==> src/rtl/rs232_pkg.sv <==
// rs232_pkg: shared encodings, line levels and bit-period helper for the RS232 transmitter and receiver.
package rs232_pkg;

    typedef enum logic [1:0] {IDLE, START, DATA, STOP} state_t;

    localparam logic IDLE_LVL  = 1'b1;
    localparam logic START_LVL = 1'b0;
    localparam logic STOP_LVL  = 1'b1;

    function automatic int calc_bit_per(input int mhz, input int baud);
        return (mhz * 1_000_000) / baud;
    endfunction

endpackage

==> src/rtl/rs232_baud_tick.sv <==
// rs232_baud_tick: free-running bit-period counter with synchronous clear and a tick on the last count.
module rs232_baud_tick #(
    parameter int bit_per = 4
) (
    input  logic i_clock,
    input  logic i_reset_n,
    input  logic i_clear,
    output logic o_tick
);

    localparam int W = (bit_per > 1) ? $clog2(bit_per) : 1;
    localparam logic [W-1:0] LAST = W'(bit_per - 1);

    logic [W-1:0] r_count;

    assign o_tick = (r_count == LAST);

    always_ff @(posedge i_clock or negedge i_reset_n) begin
        if (!i_reset_n) r_count <= '0;
        else            r_count <= (i_clear || o_tick) ? '0 : r_count + 1'b1;
    end

endmodule

==> src/rtl/rs232_tx.sv <==
// rs232_tx: 8N1/8N2 serial transmitter with a one-deep holding register feeding a start/data/stop FSM.
module rs232_tx
    import rs232_pkg::*;
#(
    parameter int baud      = 9600,
    parameter int mhz       = 50,
    parameter int stop_bits = 1,
    parameter int invert    = 0
) (
    input  logic       i_clock,
    input  logic       i_reset_n,
    input  logic [7:0] i_tx_data,
    input  logic       i_tx_valid,
    output logic       o_tx_ready,
    output logic       o_tx_busy,
    output logic       o_tx_done,
    output logic       o_rs232_dce_txd
);

    localparam int   BIT_PER   = calc_bit_per(mhz, baud);
    localparam logic INV       = (invert != 0);
    localparam logic LAST_STOP = 1'(stop_bits - 1);

    if (BIT_PER < 2) begin : g_bad_rate
        $error("rs232_tx: bit_per must be at least 2");
    end
    if (stop_bits != 1 && stop_bits != 2) begin : g_bad_stop
        $error("rs232_tx: stop_bits must be 1 or 2");
    end

    state_t     r_state;
    logic [7:0] r_hold;
    logic [7:0] r_shift;
    logic [2:0] r_bit_cnt;
    logic       r_stop_cnt;
    logic       r_ready;
    logic       r_busy;
    logic       r_done;
    logic       r_txd;
    logic       w_tick;
    logic       w_clear;

    assign w_clear         = (r_state == IDLE);
    assign o_tx_ready      = r_ready;
    assign o_tx_busy       = r_busy;
    assign o_tx_done       = r_done;
    assign o_rs232_dce_txd = r_txd;

    rs232_baud_tick #(.bit_per(BIT_PER)) u_baud_tick (
        .i_clock   (i_clock),
        .i_reset_n (i_reset_n),
        .i_clear   (w_clear),
        .o_tick    (w_tick)
    );

    // The line register is loaded with the level of the state being entered, so each bit appears on the edge it starts.
    always_ff @(posedge i_clock or negedge i_reset_n) begin
        if (!i_reset_n) begin
            r_state    <= IDLE;
            r_hold     <= '0;
            r_shift    <= '0;
            r_bit_cnt  <= '0;
            r_stop_cnt <= 1'b0;
            r_ready    <= 1'b1;
            r_busy     <= 1'b0;
            r_done     <= 1'b0;
            r_txd      <= IDLE_LVL ^ INV;
        end else begin
            r_done <= 1'b0;
            if (i_tx_valid && r_ready) begin
                r_hold  <= i_tx_data;
                r_ready <= 1'b0;
            end
            case (r_state)
                IDLE: if (!r_ready) begin
                    r_shift <= r_hold;
                    r_ready <= 1'b1;
                    r_busy  <= 1'b1;
                    r_state <= START;
                    r_txd   <= START_LVL ^ INV;
                end
                START: if (w_tick) begin
                    r_bit_cnt <= '0;
                    r_state   <= DATA;
                    r_txd     <= r_shift[0] ^ INV;
                end
                DATA: if (w_tick) begin
                    r_shift   <= r_shift >> 1;
                    r_bit_cnt <= r_bit_cnt + 3'd1;
                    if (r_bit_cnt == 3'd7) begin
                        r_stop_cnt <= 1'b0;
                        r_state    <= STOP;
                        r_txd      <= STOP_LVL ^ INV;
                    end else begin
                        r_txd <= r_shift[1] ^ INV;
                    end
                end
                STOP: if (w_tick) begin
                    if (r_stop_cnt == LAST_STOP) begin
                        r_done <= 1'b1;
                        if (!r_ready) begin
                            r_shift <= r_hold;
                            r_ready <= 1'b1;
                            r_state <= START;
                            r_txd   <= START_LVL ^ INV;
                        end else begin
                            r_busy  <= 1'b0;
                            r_state <= IDLE;
                            r_txd   <= IDLE_LVL ^ INV;
                        end
                    end else begin
                        r_stop_cnt <= r_stop_cnt + 1'b1;
                    end
                end
                default: r_state <= IDLE;
            endcase
        end
    end

endmodule

==> config.mk <==
export PLATFORM = ihp-sg13g2
export DESIGN_NAME = rs232_tx
export DESIGN_NICKNAME = d
export VERILOG_FILES = /design/src/rtl/rs232_pkg.sv /design/src/rtl/rs232_baud_tick.sv /design/src/rtl/rs232_tx.sv
export SDC_FILE = /design/constraint.sdc
export NUM_CORES = 1
export LEC_CHECK = 0
export BUFFER_PORTS_ARGS = -buffer_cell sg13g2_buf_2
export CAP_MARGIN = 20
export CORE_ASPECT_RATIO = 0.6
export CORE_MARGIN = 20
export CORE_UTILIZATION = 40
export DETAILED_ROUTE_END_ITERATION = 6
export HOLD_SLACK_MARGIN = 0.1
export RECOVER_POWER = 25
export SETUP_SLACK_MARGIN = 0.4
export SYNTH_ARGS = -nofsm -noshare
export SYNTH_HDL_FRONTEND = slang
export SYNTH_SLANG_ARGS = --single-unit
==> constraint.sdc <==
create_clock -name i_clock -period 2.5 [get_ports i_clock]
set_clock_uncertainty 0.05 [all_clocks]
set_input_delay 0.375 -clock i_clock [delete_from_list [all_inputs] [get_ports i_clock]]
set_output_delay 0.375 -clock i_clock [all_outputs]
set_load 0.03 [all_outputs]
==> results of run 1 <==
Yosys cell counts:
library cell / n / area [µm²]
nor2_1: 30 / 218
a221oi_1: 8 / 116
xor2_1: 6 / 87.1
or4_1: 3 / 43.5
a21o_1: 2 / 25.4
a22oi_1: 4 / 43.4
buf_4: 4 / 58.1
xnor2_1: 7 / 102
nor2b_1: 1 / 9.07
mux2_1: 10 / 181
nor3_2: 1 / 16.3
dfrbpq_1: 38 / 1860
nand2_1: 9 / 65.3
buf_1: 5 / 36.3
nand4_1: 6 / 65.3
a21oi_1: 11 / 99.8
nor4_1: 1 / 10.9
or3_1: 2 / 25.4
inv_1: 15 / 81.6
nor3_1: 3 / 27.2
nand2_2: 1 / 10.9
nand3_1: 6 / 54.4
o21ai_1: 8 / 72.6
and3_1: 4 / 50.8
nand3b_1: 1 / 12.7
nor4_2: 1 / 21.8
or2_1: 2 / 18.1
nand2b_1: 7 / 63.5
buf_2: 1 / 9.07
and4_1: 1 / 14.5
registers in the layout, indices dropped and copies added, names as in the netlist:
signal               flops
o_tx_done                1
r_hold                   8
o_tx_busy                1
o_rs232_dce_txd          1
o_tx_ready               1
u_baud_tick.r_count     13
r_state                  2
r_bit_cnt                3
r_shift                  8
path summary, 6_finish.rpt:
path,start,to,slack (ns),depth (start not counted)
worst min register to register,r_hold[4]$_DFFE_PN0P_,r_shift[4]$_DFFE_PN0P_,0.24,2
min in group asynchronous,i_reset_n,r_hold[7]$_DFFE_PN0P_,0.41,1
worst max-delay path,u_baud_tick.r_count[3]$_DFF_PN0_,r_shift[2]$_DFFE_PN0P_,1.07,5
worst min-delay path,r_hold[4]$_DFFE_PN0P_,r_shift[4]$_DFFE_PN0P_,0.24,2
worst max register to register,u_baud_tick.r_count[3]$_DFF_PN0_,r_shift[2]$_DFFE_PN0P_,1.07,5
max in group asynchronous,i_reset_n,o_tx_ready$_DFF_PN1_,1.54,3
per-layer routing:
metal | track usage | routed length (µm) | up-vias
Metal2 | 0.0906 | 2360 | 636
Metal3 | 0.0888 | 3000 | 15
Metal4 | 0 | 89 | 4
Metal1 | - | - | 776
Metal5 | 0 | 35 | -
through the flow:
| stage | setup slack, ns | hold slack [ns] | instances | util | power [mW] |
|---|---|---|---|---|---|
| 2_1_floorplan | 1.23 | 0.215 | 198 | - | 0.942 |
| 3_3_place_gp | 1.09 | 0.231 | 216 | 0.442 | 0.968 |
| 3_5_place_dp | 1.07 | 0.228 | 216 | 0.442 | 0.969 |
| 4_1_cts | 1.06 | 0.239 | 227 | 0.460 | 1.23 |
| 5_1_grt | 0.918 | 0.243 | 227 | 0.459 | 1.27 |
| 6_report | 1.07 | 0.237 | 227 | 0.459 | 1.22 |
cells by family (layout without fill, tap and decap cells):
group / Yosys count / after routing / synth area share
and+or+nand+nor: 79 / 79 / 0.208
buffers and inverters: 25 / 54 / 0.0529
AOI/OAI and AO/OA: 33 / 33 / 0.102
DFF: 38 / 38 / 0.532
muxes: 10 / 10 / 0.0518
xor gates and xnor gates: 13 / 13 / 0.0539
critical path, cell delays in order (launching register included):
cell and delay (ns):
dfrbpq_1 0.23, or2_1 0.14, or3_1 0.22, or4_1 0.28
a21o_1 0.21, a221oi_1 0.16
where the power goes:
group / total [mW] / switching [mW] / internal, mW
combinational: 0.0581 / 0.0231 / 0.0349
clock: 0.262 / 0.128 / 0.134
sequential: 0.900 / 0.0207 / 0.880
layout make-up:
| class | instances | area share |
|---|---|---|
| clock buffers | 9 | 0.0347 |
| inverters | 15 | 0.0217 |
| flip-flops and latches | 38 | 0.494 |
| multi-input cells | 135 | 0.386 |
| repair buffers | 28 | 0.0602 |
| clock inverters | 2 | 0.00289 |
==> metrics.txt, run 1 <==
Clk Latency, worst-skew pair=approximately 0.22 ns; Hold Vio Cnt, Final=0; setup bufs post-CTS=0; GRT overflow=0; initial antenna violation count=0; Placed Area=between 3000 and 4000 µm²; dpl hpwl=between 4000 and 5000 µm; synthesized area=3500 µm²; post-synthesis sequential area ratio=0.532; via/cell ratio=about 6.3; CP Data Arrival Time=approximately 1.5 ns; Die X=around 160 µm; area of the die=between 15,000 and 20,000 µm²; mean post-synth cell area=17.7 µm²; vias in the first global route=approximately 1,500; count of cells resized by post-cts repair=0; post-synth cell types=30; Worst-Margin Slew=0.375 ns; static leakage=between 200 and 300 nW; CP endpoint kind=flop; commonest non-fill, non-tap cells in the layout=38 x dfrbpq_1, 30 x nor2_1, 17 x inv_1; flops & latches, synth=38; fill count=482; final wirelength=5480 µm; share of cells above drive strength 1=0.110; worst path required time=roughly 2.5 ns; drt pass-1 iters=4; type of origin of the critical path=flop; Synth Net Count=209; Sequential cell area=between 1500 and 2000 µm²; CTS sink cnt=38; Tmin final=1.43 ns; 1st-iter DRT viols=a little over 60; commonest non-fill, non-tap cell in the layout=dfrbpq_1; yosys synthesis warning count=1; area grow syn2layout=7.56%; Initial Util=0.427; core box area=8200 µm²; Buffers on Ports=14; hold_buf cts=0; Tcrit/Tclk final=0.574; final instance area=3770 µm²; RSZ-0062 raised after global routing=no; Setup TNS=0 ns; VDD IR max=2.67 mV; Min-Delay Path Class=reg -> reg; footprint of the multi-input gates=1460 µm²; clock-pin slew on the worst setup and hold paths=0.04 ns; largest net degree at the start of global routing=9; Max Fclk=697 MHz; cts bufs inserted=9; GRT Overall Usage=0.0449; final net count=between 200 and 250; status=complete, no violations; number of well taps=0; max-fanout violation count=0; H-tree depth=3; Die H=roughly 110 µm; CTS root buffer=buf_4; final slew viol count=0; relative slew slack=0.851; CTS tree=built; Avg WL per Cell=between 20 and 25 µm; via count=roughly 1,400; Post-Syn Instances=between 150 and 200; Setup-failing EPs final=0; Post-route DRC=0; Final GP Congestion=roughly 0.48; CP Max Fanout=7; number of cell rows=18; kind of critical path=reg -> reg; num ports=15; Antenna Nets Post-Route=0; CTS max path bufs=2; Cell Pwr Density=roughly 320 nW/µm²; Ant. Diodes=0; first-pass GRT wire length=8880 µm; Max Cap Viol=0
Power figures use the tool's default switching activity.
==> inputs of run 2 (changes only) <==
Settings changed: ABC_AREA from default to 1.
Clock period 2.5 ns to 1.3 ns, I/O delays scaled along.
==> run 2 against run 1 <==
Worst setup slack lost 1.0 ns. Routed wire length down 2.1%. Final cell count rose by 15%. Sequential power increased by 87%. Area after synthesis is 10% lower. Sequential share of layout area decreased by 2.4 points. Combinational power rose to 2.7 times the previous value. Total power grew 96%. Global-route usage hardly changed. Clock power rose by 120%. Count of clock-buffer cells in the layout up 5.
==> metrics.txt, run 2 <==
status=complete, no violations (unchanged); num ports=15 (unchanged); Synth area leaders=dfrbpq_1 59%, nor2_1 7.4%, o21ai_1 5.5%, nand2_1 4.9%, inv_1 4.5% (was dfrbpq_1 53%, nor2_1 6.2%, mux2_1 5.2%, a221oi_1 3.3%, xnor2_1 2.9%); Cell Pwr Density=603 nW/µm² (was 324 nW/µm²); post-synth cell types=23 (was 30); area leader, netlist=dfrbpq_1 (unchanged); Worst-Margin Slew=0.236 ns (was 0.375 ns); Post-route DRC=0 (unchanged); Placed Area=3360 µm² (was 3630 µm²); 1st-iter DRT viols=51 (was 62); CTS root buffer=buf_4 (unchanged); commonest cells in the netlist=38 x dfrbpq_1, 32 x nor2_1, 26 x inv_1 (was 38 x dfrbpq_1, 30 x nor2_1, 15 x inv_1); flops & latches, synth=38 (unchanged); pre-CTS setup slack=-0.0186 ns (was 1.07 ns); Die H=109 µm (was 112 µm); top-area cell type share of the netlist area=0.593 (was 0.532); initial antenna violation count=0 (unchanged); final instance area=3980 µm² (was 3770 µm²); final non-filler cell total=262 (was 227); core box area=7310 µm² (was 8200 µm²); GRT overflow=0 (unchanged); kind of critical path=reg -> reg (unchanged); WHS Endpoint=o_tx_ready$_DFF_PN1_ (was r_shift[4]$_DFFE_PN0P_); clock-pin slew on the worst setup and hold paths=0.04 ns (about the same); Ant. Diodes=0 (unchanged); biggest regs=u_baud_tick.r_count x13, r_hold x8, r_shift x8 (unchanged); Die X=154 µm (was 161 µm); via/cell ratio=5.48 (was 6.30); commonest non-fill, non-tap cell in the layout=dfrbpq_1 (unchanged); Metal4 WL=64 µm (was 89 µm); CTS sink cnt=38 (unchanged); worst path required time=1.37 ns (was 2.53 ns); post-route worst setup slack=0.0186 ns (was 1.07 ns); dpl hpwl=3650 µm (was 4300 µm); Synth Net Count=199 (was 209); r2r setup slk=0.02 ns (was 1.07 ns); Reg2Reg Launch Point=u_baud_tick.r_count[0]$_DFF_PN0_ (was u_baud_tick.r_count[3]$_DFF_PN0_); max reg flops=13 (unchanged); hold depth=4 (was 2); Setup-failing EPs final=0 (unchanged); top cell family by delay on the critical path=simple AND/OR/NAND/NOR gates (unchanged); Tot Pwr=2.40 mW (was 1.22 mW); post-synthesis sequential area ratio=0.593 (was 0.532); Largest stage delay, worst path=0.20 ns (was 0.28 ns); final wirelength=5370 µm (was 5480 µm); Placed Cells=217 (was 216); Antenna Nets Post-Route=0 (unchanged); Hold Vio Cnt, Final=0 (unchanged); mean post-synth cell area=16.7 µm² (was 17.7 µm²); final net count=268 (was 238); vias in the first global route=1,456 (was 1,535); Max Cap Viol=0 (unchanged); hold path start=i_tx_valid (was r_hold[4]$_DFFE_PN0P_); VDD IR max=7.69 mV (was 2.67 mV); CTS tree=built (unchanged); H-tree depth=3 (unchanged); critical-path cell list=nand3_1 -> buf_4 -> nor3_2 -> nand4_1 -> buf_2 -> nor3_2 -> buf_2 -> nand4_1 -> nand2_1 -> nor2b_2 (was or2_1 -> or3_1 -> or4_1 -> a21o_1 -> a221oi_1); yosys synthesis warning count=1 (unchanged); number of well taps=0 (unchanged); Min-Delay Path Class=in -> reg (was reg -> reg); synthesized area=3140 µm² (was 3500 µm²); commonest non-fill, non-tap cells in the layout=33 x dfrbpq_1, 31 x buf_1, 28 x nor2_1 (was 38 x dfrbpq_1, 30 x nor2_1, 17 x inv_1); Metal3 WL=2670 µm (was 3000 µm); final slew viol count=0 (unchanged); CP endpoint kind=flop (unchanged); RR Endpoint=u_baud_tick.r_count[12]$_DFF_PN0_ (was r_shift[2]$_DFFE_PN0P_); first-pass GRT wire length=8400 µm (was 8880 µm); predominant post-synthesis flop cell=dfrbpq_1 (unchanged); CP Data Arrival Time=1.35 ns (was 1.46 ns); Buffers on Ports=14 (unchanged); Crit-path slowest cell=dfrbpq_2 (was or4_1); area of the die=16,800 µm² (was 18,100 µm²); Clk Latency, worst-skew pair=0.22 ns (about the same); number of cell rows=17 (was 18); RSZ-0062 raised after global routing=yes (was no); most numerous cell in the Yosys netlist=dfrbpq_1 (unchanged); GRT Overall Usage=0.0447 (was 0.0449); WHS=0.206 ns (was 0.237 ns); largest net degree at the start of global routing=9 (unchanged); Max Fclk=780 MHz (was 697 MHz); Tmin final=1.28 ns (was 1.43 ns); drt pass-1 iters=4 (unchanged); area grow syn2layout=26.7% (was 7.56%); via count=1,435 (was 1,431); Worst R2R Path Depth=10 (was 5); Final GP Congestion=0.483 (was 0.476); max-fanout violation count=0 (unchanged); Biggest register=u_baud_tick.r_count (unchanged); share of cells above drive strength 1=0.252 (was 0.110); DRT Metal2 WL=2630 µm (was 2360 µm); static leakage=230 nW (was 292 nW); critical path buffer and inverter count=3 (was 0); relative slew slack=0.906 (was 0.851); Initial Util=0.429 (was 0.427); CP Max Fanout=4 (was 7); cts bufs inserted=9 (unchanged); Tcrit/Tclk final=0.986 (was 0.574); type of origin of the critical path=flop (unchanged); Post-Syn Instances=188 (was 198); CTS max path bufs=2 (unchanged); Avg WL per Cell=20.5 µm (was 24.1 µm)
==> run 2: changes by cell type after synthesis, moves of 4 or more <==
cell / before / now
xnor2_1: 7 / 0
nand2b_1: 7 / 3
xor2_1: 6 / 0
inv_1: 15 / 26
o21ai_1: 8 / 19
a221oi_1: 8 / 0
mux2_1: 10 / 5
nor3_1: 3 / 9
nand2_1: 9 / 21
and3_1: 4 / 0
==> run 2: cells by family after synthesis <==
| kind of cell | after synthesis | synth area share |
|---|---|---|
| AO/OA/AOI/OAI | 33 | 0.0983 |
| flip-flops | 38 | 0.593 |
| AND/OR/NAND/NOR | 82 | 0.217 |
| multiplexers | 5 | 0.0289 |
| buffers and inverters | 30 | 0.0619 |
==> run 2: timing repair <==
| item | CTS | global route |
|---|---|---|
| endpoints found under the setup margin | 37 | 32 |
| setup buffers | 9 | 12 |
| pin swaps | 8 | 10 |
| hold endpoints to repair | 3 | 5 |
| hold buffers | 3 | 5 |
| gates resized for setup | 19 | 17 |
==> run 2: how the worst max path moves through the flow <==
stage                     depth (start not counted)                                end                              from
after global placement                            7        o_rs232_dce_txd$_DFFE_PN1P_  u_baud_tick.r_count[0]$_DFF_PN0_
after detailed placement                          7  u_baud_tick.r_count[12]$_DFF_PN0_  u_baud_tick.r_count[1]$_DFF_PN0_
final                                            10  u_baud_tick.r_count[12]$_DFF_PN0_  u_baud_tick.r_count[0]$_DFF_PN0_
after global routing                             10  u_baud_tick.r_count[12]$_DFF_PN0_  u_baud_tick.r_count[0]$_DFF_PN0_
after CTS                                         8  u_baud_tick.r_count[12]$_DFF_PN0_  u_baud_tick.r_count[2]$_DFF_PN0_
after floorplan                                   7  u_baud_tick.r_count[12]$_DFF_PN0_  u_baud_tick.r_count[1]$_DFF_PN0_
==> run 2: final cells by class <==
class,instances,area [µm²]
Multi-Input combinational cell,120,1140
Inverter,26,158
Fill cell,417,3330
Clock buffer,14,167
Clock inverter,2,10.9
Timing Repair Buffer,62,624
Sequential cell,38,1870
==> run 2: per-stage QoR <==
stage                     setup TNS (ns)  utilization
final                                  0        0.544
after floorplan                        0            -
after CTS                              0        0.510
after detailed placement         -0.0186        0.460
after global placement                 0        0.460
after global routing              -0.917        0.544
==> run 2: worst register-to-register path, stage by stage, from the launching register on <==
cell	delay (ns)
dfrbpq_2	0.20
nand3_1	0.08
buf_4	0.09
nor3_2	0.08
nand4_1	0.10
buf_2	0.11
nor3_2	0.13
buf_2	0.12
nand4_1	0.10
nand2_1	0.07
nor2b_2	0.03
==> run 2: metal layers <==
metal | part of all wire | track usage | up-vias
Metal5 | 0 | 0 | -
Metal2 | 0.49 | 0.0909 | 629
Metal4 | 0.012 | 0 | 0
Metal1 | - | - | 790
Metal3 | 0.50 | 0.0876 | 16
==> run 2: report_power, final <==
part,total (mW),internal (mW),switching [mW]
clock network,0.567,0.301,0.266
logic,0.154,0.0867,0.0675
registers,1.68,1.65,0.0243
==> inputs of run 3 (changes only) <==
Settings changed: CAP_MARGIN 20 to default, CTS_BUF_LIST from default to sg13g2_buf_8.
==> run 3 against run 2 <==
Sequential power barely moved. Routed wire length decreased by 2.1%. Total power grew 11%. Largest power group unchanged. Highest routed layer unchanged.
==> metrics.txt, run 3 (same netlist as run 2, synthesis figures left out) <==
status=complete, no violations (unchanged); Biggest register=u_baud_tick.r_count (unchanged); DRT Metal2 WL=2480 µm (was 2630 µm); share of cells above drive strength 1=0.252 (about the same); static leakage=235 nW (was 230 nW); max reg flops=13 (unchanged); RSZ-0062 raised after global routing=yes (unchanged); CTS root buffer=buf_8 (was buf_4); CP endpoint kind=flop (unchanged); clock-pin slew on the worst setup and hold paths=0.03 ns (was 0.04 ns); CTS sink cnt=38 (unchanged); Metal4 WL=63 µm (was 64 µm); cts bufs inserted=9 (unchanged); Reg2Reg Launch Point=u_baud_tick.r_count[1]$_DFF_PN0_ (was u_baud_tick.r_count[0]$_DFF_PN0_); H-tree depth=3 (unchanged); worst path required time=1.31 ns (was 1.37 ns); Tcrit/Tclk final=0.972 (was 0.986); hold_buf cts=0 (was 3); GRT overflow=0 (unchanged); Tmin final=1.26 ns (was 1.28 ns); Hold Vio Cnt, Final=0 (unchanged); Max Fclk=791 MHz (was 780 MHz); CTS max path bufs=2 (unchanged); final slew viol count=0 (unchanged); initial antenna violation count=0 (unchanged); Buffers on Ports=14 (unchanged); biggest regs=u_baud_tick.r_count x13, r_hold x8, r_shift x8 (unchanged); Tot Pwr=2.65 mW (was 2.40 mW); VDD IR max=6.23 mV (was 7.69 mV); CTS tree=built (unchanged); kind of critical path=reg -> reg (unchanged); Worst-Margin Slew=0.231 ns (was 0.236 ns); Placed Cells=217 (unchanged); WHS Endpoint=r_hold[2]$_DFFE_PN0P_ (was o_tx_ready$_DFF_PN1_); r2r setup slk=0.04 ns (was 0.02 ns); type of origin of the critical path=flop (unchanged); Setup TNS=0 ns (unchanged); number of cell rows=17 (unchanged); drt pass-1 iters=4 (unchanged); post-layout util=0.533 (was 0.544); Top Layer Used=Metal4 (unchanged); Placed Area=3360 µm² (unchanged); Min-Delay Path Class=in -> reg (unchanged); vias in the first global route=1,476 (was 1,456); Die H=109 µm (unchanged); commonest non-fill, non-tap cells in the layout=33 x dfrbpq_1, 28 x buf_1, 27 x inv_1, 27 x nor2_1, 21 x buf_2 (was 33 x dfrbpq_1, 31 x buf_1, 28 x nor2_1); Initial Util=0.429 (unchanged); largest net degree at the start of global routing=9 (unchanged); Max Cap Viol=0 (unchanged); first-pass GRT wire length=8610 µm (was 8400 µm); pre-CTS setup slack=-0.0186 ns (unchanged); via/cell ratio=5.52 (was 5.48); Final GP Congestion=0.483 (unchanged); final wirelength=5250 µm (was 5370 µm); 1st-iter DRT viols=50 (was 51); area grow syn2layout=24.3% (was 26.7%); Metal3 WL=2710 µm (was 2670 µm); hold depth=3 (was 4); CP Max Fanout=4 (unchanged); relative slew slack=0.908 (was 0.906); Setup-failing EPs final=0 (unchanged); RR Endpoint=u_baud_tick.r_count[12]$_DFF_PN0_ (unchanged); commonest non-fill, non-tap cell in the layout=dfrbpq_1 (unchanged); Cell Pwr Density=680 nW/µm² (was 603 nW/µm²); num ports=15 (unchanged); Avg WL per Cell=20.7 µm (was 20.5 µm); area of the die=16,800 µm² (unchanged); WHS=0.151 ns (was 0.206 ns); Ant. Diodes=0 (unchanged); via count=1,401 (was 1,435); Die X=154 µm (unchanged); final non-filler cell total=254 (was 262); CP Data Arrival Time=1.27 ns (was 1.35 ns); dpl hpwl=3650 µm (unchanged); number of well taps=0 (unchanged); core box area=7310 µm² (unchanged); final instance area=3900 µm² (was 3980 µm²); Worst R2R Path Depth=10 (unchanged); final net count=260 (was 268); hold path start=i_tx_data[2] (was i_tx_valid); Clk Latency, worst-skew pair=0.17 ns (was 0.22 ns); max-fanout violation count=0 (unchanged); GRT Overall Usage=0.0461 (was 0.0447); post-route worst setup slack=0.0362 ns (was 0.0186 ns); Post-route DRC=0 (unchanged); Antenna Nets Post-Route=0 (unchanged)
[run 3: cell types whose count changed in the layout (fill, tap and decap cells not counted), sizes merged]
cell         before  now
inv              28   33
buf              68   63
dlygate4sd3       8    0
[run 3: final cells by class]
class / count / area, µm²
Clock buffer: 9 / 212
Fill cell: 420 / 3410
Timing Repair Buffer: 54 / 475
Multi-Input combinational cell: 120 / 1150
Inverter: 26 / 156
Sequential cell: 38 / 1870
Clock inverter: 7 / 38.1
[run 3: worst max-delay path: stages (launching register included)]
cell and delay, ns:
dfrbpq_2 0.19, nand3_1 0.08, buf_4 0.09, nor3_2 0.08, nand4_1 0.10, buf_2 0.11, nor3_2 0.13, buf_2 0.12
nand4_1 0.10, nand2_1 0.07, nor2b_2 0.03
[run 3: how the worst max path moves through the flow]
stage / from / end / slack [ns] / depth (start not counted)
6_report: u_baud_tick.r_count[1]$_DFF_PN0_ / u_baud_tick.r_count[12]$_DFF_PN0_ / 0.04 / 10
5_1_grt: u_baud_tick.r_count[2]$_DFF_PN0_ / u_baud_tick.r_count[10]$_DFF_PN0_ / -0.09 / 10
4_1_cts: u_baud_tick.r_count[2]$_DFF_PN0_ / u_baud_tick.r_count[11]$_DFF_PN0_ / 0.06 / 9
3_5_place_dp: u_baud_tick.r_count[1]$_DFF_PN0_ / u_baud_tick.r_count[12]$_DFF_PN0_ / -0.02 / 7
3_3_place_gp: u_baud_tick.r_count[0]$_DFF_PN0_ / o_rs232_dce_txd$_DFFE_PN1P_ / 0.02 / 7
2_1_floorplan: u_baud_tick.r_count[1]$_DFF_PN0_ / u_baud_tick.r_count[12]$_DFF_PN0_ / 0.09 / 7
[run 3: report_power, final]
| group | internal [mW] | switching [mW] | total (mW) |
|---|---|---|---|
| Combinational | 0.0704 | 0.0649 | 0.135 |
| Clock | 0.524 | 0.314 | 0.838 |
| Sequential | 1.66 | 0.0240 | 1.68 |
[run 3: per-layer routing]
metal / global-route usage / up-vias
Metal5: 0 / -
Metal4: 0 / 0
Metal3: 0.0901 / 10
Metal2: 0.0944 / 623
Metal1: - / 768
[run 3: repair_timing]
item | 4_1_cts | 5_1_grt
setup endpoints to repair | 36 | 32
setup buffers | 12 | 9
resized for setup | 22 | 9
pin swaps | 15 | 6
